--- config.mk ---
export PLATFORM = asap7
export DESIGN_NAME = sha256_msg_schedule_flat
export DESIGN_NICKNAME = d
export VERILOG_FILES = /design/src/rtl/sha256_msg_schedule_if.sv /design/src/rtl/sha256_msg_schedule.sv /design/src/flat_wrapper.sv
export SDC_FILE = /design/constraint.sdc
export NUM_CORES = 2
export LEC_CHECK = 0
export BUFFER_PORTS_ARGS = -buffer_cell BUFx2_ASAP7_75t_R
export CELL_PAD_IN_SITES_DETAIL_PLACEMENT = 0
export CELL_PAD_IN_SITES_GLOBAL_PLACEMENT = 2
export CORE_ASPECT_RATIO = 1.2
export CORE_MARGIN = 1
export CORE_UTILIZATION = 40
export CORNER = BC
export CTS_CLUSTER_DIAMETER = 15
export CTS_CLUSTER_SIZE = 20
export DETAILED_ROUTE_END_ITERATION = 7
export GPL_TIMING_DRIVEN = 0
export PLACE_DENSITY_LB_ADDON = 0.1
export SYNTH_ARGS = -nofsm -noshare
export SYNTH_HDL_FRONTEND = slang
export SYNTH_SLANG_ARGS = --single-unit
--- constraint.sdc ---
# times in ps, capacitances in fF
create_clock -name CLK -period 1600 [get_ports CLK]
set_clock_uncertainty 10 [all_clocks]
set_input_delay 320 -clock CLK [delete_from_list [all_inputs] [get_ports CLK]]
set_output_delay 320 -clock CLK [all_outputs]
set_load 1 [all_outputs]
--- src/rtl/sha256_msg_schedule_if.sv ---
// Handshake bundle between the SHA-256 message-schedule expander and its block source / word sink.
interface sha256_msg_schedule_if;
  logic         load_i;
  logic [511:0] block_i;
  logic         ready_o;
  logic         w_valid_o;
  logic         w_ready_i;
  logic [31:0]  w_o;
  logic [5:0]   w_idx_o;
  logic         done_o;

  modport master (
    output load_i, block_i, w_ready_i,
    input  ready_o, w_valid_o, w_o, w_idx_o, done_o
  );

  modport slave (
    input  load_i, block_i, w_ready_i,
    output ready_o, w_valid_o, w_o, w_idx_o, done_o
  );
endinterface

--- src/rtl/sha256_msg_schedule.sv ---
// SHA-256 message-schedule expander: loads one 512-bit block and streams W_0..W_63
// over a valid/ready handshake using a sliding 16-word window.
module sha256_msg_schedule #(
  parameter int unsigned NUM_WORDS = 64
) (
  input  logic                  CLK,
  input  logic                  RST,
  sha256_msg_schedule_if.slave  bus
);

  localparam logic [5:0] LastIdx = 6'(NUM_WORDS - 1);

  typedef enum logic {StIdle, StRun} state_e;

  state_e      state_q, state_d;
  logic [5:0]  t_q, t_d;
  logic        done_q, done_d;
  logic [31:0] win_q [16];
  logic [31:0] win_d [16];

  logic        xfer;
  logic [31:0] w_next;

  function automatic logic [31:0] sigma0(input logic [31:0] x);
    return {x[6:0], x[31:7]} ^ {x[17:0], x[31:18]} ^ (x >> 3);
  endfunction

  function automatic logic [31:0] sigma1(input logic [31:0] x);
    return {x[16:0], x[31:17]} ^ {x[18:0], x[31:19]} ^ (x >> 10);
  endfunction

  assign xfer   = (state_q == StRun) && bus.w_ready_i;
  // Words past W_63 are still computed but only ever enter win[15], never the emitted slot.
  assign w_next = sigma1(win_q[14]) + win_q[9] + sigma0(win_q[1]) + win_q[0];

  always_comb begin
    state_d = state_q;
    t_d     = t_q;
    done_d  = 1'b0;
    win_d   = win_q;
    unique case (state_q)
      StIdle: begin
        if (bus.load_i) begin
          for (int i = 0; i < 16; i++) begin
            win_d[i] = bus.block_i[511 - 32*i -: 32];
          end
          t_d     = '0;
          state_d = StRun;
        end
      end
      StRun: begin
        if (xfer) begin
          for (int i = 0; i < 15; i++) begin
            win_d[i] = win_q[i+1];
          end
          win_d[15] = w_next;
          t_d       = t_q + 6'd1;
          if (t_q == LastIdx) begin
            state_d = StIdle;
            done_d  = 1'b1;
            t_d     = '0;
          end
        end
      end
      default: state_d = StIdle;
    endcase
  end

  always_ff @(posedge CLK or posedge RST) begin
    if (RST) begin
      state_q <= StIdle;
      t_q     <= '0;
      done_q  <= 1'b0;
      for (int i = 0; i < 16; i++) begin
        win_q[i] <= '0;
      end
    end else begin
      state_q <= state_d;
      t_q     <= t_d;
      done_q  <= done_d;
      win_q   <= win_d;
    end
  end

  assign bus.ready_o   = (state_q == StIdle);
  assign bus.w_valid_o = (state_q == StRun);
  assign bus.w_o       = (state_q == StRun) ? win_q[0] : '0;
  assign bus.w_idx_o   = t_q;
  assign bus.done_o    = done_q;

endmodule

--- src/flat_wrapper.sv ---
// flat-port wrapper written by rule: the top's interface ports become plain ports
module sha256_msg_schedule_flat 
#(
  parameter int unsigned NUM_WORDS = 64
)
  (CLK, RST, bus_load_i, bus_block_i, bus_w_ready_i, bus_ready_o, bus_w_valid_o, bus_w_o, bus_w_idx_o, bus_done_o);
  sha256_msg_schedule_if bus_i ();
  input  logic CLK;
  input  logic RST;
  input wire logic [$bits(bus_i.load_i)-1:0] bus_load_i;
  input wire logic [$bits(bus_i.block_i)-1:0] bus_block_i;
  input wire logic [$bits(bus_i.w_ready_i)-1:0] bus_w_ready_i;
  output wire logic [$bits(bus_i.ready_o)-1:0] bus_ready_o;
  output wire logic [$bits(bus_i.w_valid_o)-1:0] bus_w_valid_o;
  output wire logic [$bits(bus_i.w_o)-1:0] bus_w_o;
  output wire logic [$bits(bus_i.w_idx_o)-1:0] bus_w_idx_o;
  output wire logic [$bits(bus_i.done_o)-1:0] bus_done_o;
  assign bus_i.load_i = bus_load_i;
  assign bus_i.block_i = bus_block_i;
  assign bus_i.w_ready_i = bus_w_ready_i;
  assign bus_ready_o = bus_i.ready_o;
  assign bus_w_valid_o = bus_i.w_valid_o;
  assign bus_w_o = bus_i.w_o;
  assign bus_w_idx_o = bus_i.w_idx_o;
  assign bus_done_o = bus_i.done_o;
  sha256_msg_schedule #(.NUM_WORDS(NUM_WORDS)) u_core (.CLK(CLK), .RST(RST), .bus(bus_i));
endmodule
# Word-level counts from Yosys, hierarchy flattened
# Cells that the tools add are included.
[op_classes] n_addsub=4 eq_ne=3 muxes=15 n_bitwise=5 n_reduce_logical=2
[op_table] cell="512-bit two-way mux" n=2
[op_table] cell="512-bit one-hot mux with 2 select lines" n=1
[op_table] cell="32-bit adder" n=3
[op_table] cell="32-bit bitwise XOR" n=2
[op_table] cell="32-bit two-way mux" n=1
[op_table] cell="32-bit by 22-bit bitwise XOR with 32-bit output" n=1
[op_table] cell="32-bit by 29-bit bitwise XOR with 32-bit output" n=1
[op_table] cell="6-bit two-way mux" n=3
[op_table] cell="6-bit one-hot mux with 2 select lines" n=1
[op_table] cell="6-bit by 1-bit adder with 6-bit output (second input constant)" n=1
[op_table] cell="6-bit equality test (second input constant)" n=1
[op_table] cell="1-bit two-way mux" n=6
[op_table] cell="2-bit inequality test (second input constant)" n=2
[op_table] cell="1-bit one-hot mux with 2 select lines" n=1
[op_table] cell="2-bit AND reduction" n=1
[op_table] cell="1-bit logical AND" n=1
[op_table] cell="1-bit inverter" n=1
[word_totals] ff_bits=520 inputBits=516 output_inout_bits=41 word_cells=48

# Logic depth before layout (Yosys ltp)
[depth] ltp_word=7 mapped_depth=16 ltp_nobuf=16

# Least setup slack after synthesis
# No wires, ideal clock.
[synth_timing] path_kind="input-to-reg" start="input port bus_w_ready_i" end="register u_core.win_q[480] (netlist bit)" arrival_time_ps=464.9 path_slack_ps=1109.8 path_stages=7 path_cell_list="BUFx2 AND2x2 NOR2x1 BUFx2 BUFx2 BUFx2 AOI21x1"
[synth_via] elab_chain_cells=3
[synth_rtl] item="start: declaration" line_no="flat_wrapper.sv:12" text="input wire logic [$bits(bus_i.w_ready_i)-1:0] bus_w_ready_i;"
[synth_rtl] item="1-bit logical AND" line_no="sha256_msg_schedule.sv:32" text="assign xfer = (state_q == StRun) && bus.w_ready_i;"
[synth_rtl] item="2-bit inequality test (no source line)"
[synth_rtl] item="2-bit AND reduction (no source line)"
[synth_rtl] item="end signal: assignment" line_no="sha256_msg_schedule.sv:81" text="win_q <= win_d;"
[synth_rtl] item="end: declaration" line_no="sha256_msg_schedule.sv:18" text="logic [31:0] win_q [16];"
# Every way passes these cells.
# A chain may end at the register's enable or synchronous reset.

# Final worst setup path
[layout_timing] start="register u_core.state_q (netlist: u_core.bus.w_valid_o)" end="output port bus_w_o[4]"
[layout_via] elab_chain_cells=1
[layout_rtl] item="start: declaration" line_no="sha256_msg_schedule.sv:15" text="state_e state_q, state_d;"
[layout_rtl] item="start signal: assignment" line_no="sha256_msg_schedule.sv:71" text="state_q <= StIdle;"
[layout_rtl] item="start signal: assignment" line_no="sha256_msg_schedule.sv:78" text="state_q <= state_d;"
[layout_rtl] item="32-bit two-way mux" line_no="sha256_msg_schedule.sv:87" text="assign bus.w_o = (state_q == StRun) ? win_q[0] : '0;"
[layout_rtl] item="end: declaration" line_no="flat_wrapper.sv:15" text="output wire logic [$bits(bus_i.w_o)-1:0] bus_w_o;"
# Every way passes these cells.

==> flow_metrics.py <==
metrics = {
    "status": {
        "status": "finished, final reports clean",
    },
    "sta": {
        "final.period_utilization_pct": 41.1,
        "hold_viol": 0,
        "finalCriticalPeriod_ps": 657,
        "hold_ws_ps": 28.1,
        "fmax_mhz": 1520,
        "setup-tns-final_ps": 0,
        "grt_setup_unrepaired": "false",
        "tightest_slew_ps": 125,
        "maxSlewHeadroom_pct": 61.1,
        "final_max_slew_viol_count": 0,
        "setup_viol": 0,
    },
    "synthesis": {
        "synth_comb_area_leader": "compound AO/OA/AOI/OAI gates",
        "synth_xor_area_share_pct": 6.42,
        "synth-seq-area-share_pct": 43.5,
        "yosys_warnings": 1,
        "synth_compound_area_share_pct": 29.0,
        "syn_inst": 2948,
        "synth_top_flop_cell": "DFFASRHQNx1",
        "synth-seq-cells": 520,
        "synth_adder_area_share_pct": 3.46,
        "avgSynthCellArea_um2": 0.154,
        "synthArstFlopShare_pct": 100,
        "yosysTopAreaCell": "DFFASRHQNx1",
        "synth_top_area_share_pct": 43.5,
        "synth.area.top_cells": "DFFASRHQNx1, OA211x2, AOI21x1",
        "syn-cell-area_um2": 453,
        "synthSimpleGateAreaFrac_pct": 12.4,
        "ys_types": 36,
    },
    "route": {
        "drc": 0,
        "drt_iter0_markers": 832,
        "routed-wl-m3_mm": 7.38,
        "viasPerCell": 7.88,
        "vias": 34700,
        "wl_m4_mm": 1.55,
        "wirelength_mm": 14.8,
        "wl_m2_mm": 5.38,
        "ant_nets": 0,
        "first_pass_iters": 4,
        "routedWlPerCell_um": 3.36,
    },
    "place": {
        "gp_congestion": 0.611,
        "dp_hpwl_mm": 12.3,
        "placed_area_um2": 530,
        "portBuffers": 555,
        "placedCellCount": 4374,
    },
    "global_route": {
        "grt_max_degree": 60,
        "grt_overflow_total": 0,
        "grtUsageTotal_pct": 13.5,
        "grt_pass1_wl_mm": 20.4,
        "grt_pass1_vias": 29900,
    },
    "flow_run": {
        "max_cap_viol_count": 0,
    },
    "floorplanning": {
        "dieHeight_um": 38.9,
        "rows": 136,
        "die_area_um2": 1270,
        "core-area_um2": 1130,
        "die_w_um": 32.7,
        "initial_core_util_pct": 40.2,
        "ios": 557,
    },
    "finish": {
        "final_nets": 4642,
        "multi_input_area_um2": 232,
        "design_area_um2": 539,
        "areaGrowthSynthToFinish_pct": 18.9,
        "nFillCells": 6350,
        "diodes": 0,
        "drive_gt1_share_pct": 40.2,
        "regArea_um2": 197,
        "fin_cells": 4404,
    },
    "cts": {
        "path_clk_slew_ps": 15,
        "cts_tree": "built",
        "clockBufferDepth": 3,
        "cts_inserted_buffers": 29,
        "clkLatencyLatePin_ps": 80,
        "htree_levels": 1,
        "cts_sinks": 520,
        "root_buffer": "BUFx8",
        "cts_setup_buffers": 0,
        "post_cts_resized": 0,
        "cts_hold_buf": 0,
    },
    "worst_setup_path": {
        "critPathArrivalTime_ps": 327,
        "required_ps": 1270,
        "cp_max_fo": 10,
        "cp-end-kind": "primary output",
        "worst_setup_path_start_kind": "flip-flop",
        "reg2reg_depth": 16,
        "path_class": "flip-flop to primary output",
    },
    "power": {
        "leakage_uw": 0.307,
        "p_total_uw": 3750,
        "p_per_area_nw_per_um2": 6950,
        "ir_drop_uv": 4280,
    },
    "worst_hold_path": {
        "worstHoldPathCells": 1,
        "holdCritPathClass": "flip-flop to flip-flop",
    },
}
[synth_stat cells, types with 2 or more instances]
cell type and instances:
DFFASRHQNx1 520, NAND2x1 508, OA211x2 493, AOI21x1 487
BUFx2 232, INVx1 155, XNOR2x2 90, XOR2x2 88
FAx1 62, AO21x1 61, OA21x2 56, NOR2x1 43
OR2x2 28, MAJx2 23, OR3x1 20, OAI21x1 15
AND2x2 13, AND4x1 7, AO221x1 7, AND3x1 6
OA31x2 6, OR4x1 6, AO32x1 4, OA22x2 3
XNOR2x1 3, AO22x1 2
[kinds of logic (layout without fill, tap and decap cells)]
group,count (synthesis),count (layout)
AND/OR/NAND/NOR,636,636
XOR/XNOR,181,181
adder cells (fa/ha/maj),85,85
flip-flops,520,520
other,1,520
buffers and inverters,387,983
AO/OA/AOI/OAI,1138,1138
[final cells by class]
cell class                 count  share of cell area [%]
multi-input combinational   2040                    43.1
sequential                   520                    36.6
timing repair buffer         566                    8.17
tie                          520                    4.22
buffer                       232                    3.14
tap                          341                    1.85
clock buffer                  29                    1.65
inverter                     155                    1.26
clock inverter                 1                  0.0271
[power by group]
part / switching, uW / internal, uW
logic: 1260 / 1370
clock network: 169 / 160
registers: 141 / 649
[per-stage QoR]
step	utilization (%)	setup WS [ps]
2_1_floorplan	-	269
3_5_place_dp	47.0	1028
6_report	47.8	943
3_3_place_gp	46.7	-167
5_1_grt	47.8	933
4_1_cts	47.8	939
[routing by layer]
metal  vias to the layer above  global-route usage (%)  part of all wire (%)
M5                           2                    2.93                   3.4
M7                           -                       0                     0
M1                       11800                       -                     -
M4                         328                    3.48                    10
M6                           0                       0                 0.020
M2                       20400                    31.5                    36
M3                        2219                    28.0                    50
[final timing paths]
check,startpoint,endpoint,slack [ps]
max,u_core.bus.w_valid_o$_DFF_PP0_,bus_w_o[4],943
min,u_core.win_q[385]$_DFFE_PP0P_,u_core.win_q[385]$_DFFE_PP0P_,28
max reg2reg,u_core.win_q[467]$_DFFE_PP0P_,u_core.win_q[29]$_DFFE_PP0P_,1095
min reg2reg,u_core.win_q[385]$_DFFE_PP0P_,u_core.win_q[385]$_DFFE_PP0P_,28
max in group asynchronous,RST,u_core.win_q[96]$_DFFE_PP0P_,1086
min in group asynchronous,RST,u_core.win_q[406]$_DFFE_PP0P_,245
[placed cells by master, fill, tap and decap left out, types with 62 or more instances in the layout]
cell,count
INVx1,154
FAx1,62
XOR2x2,88
BUFx2,787
DFFASRHQNx1,520
NAND2x1,508
TIEHIx1,520
OA211x2,493
XNOR2x2,90
AOI21x1,487
[critical path, cell delays in order (launching register included)]
cell         delay, ps
DFFASRHQNx1         42
BUFx2               27
BUFx2               35
BUFx2               39
BUFx2               41
NOR2x1              27
BUFx2               21
[state kept, by name, summed over array words and instances (netlist names)]
name                  cells
u_core.bus.done_o         1
u_core.bus.w_idx_o        6
u_core.win_q            512
u_core.bus.w_valid_o      1
No activity file was read; power rests on OpenSTA's default activity.
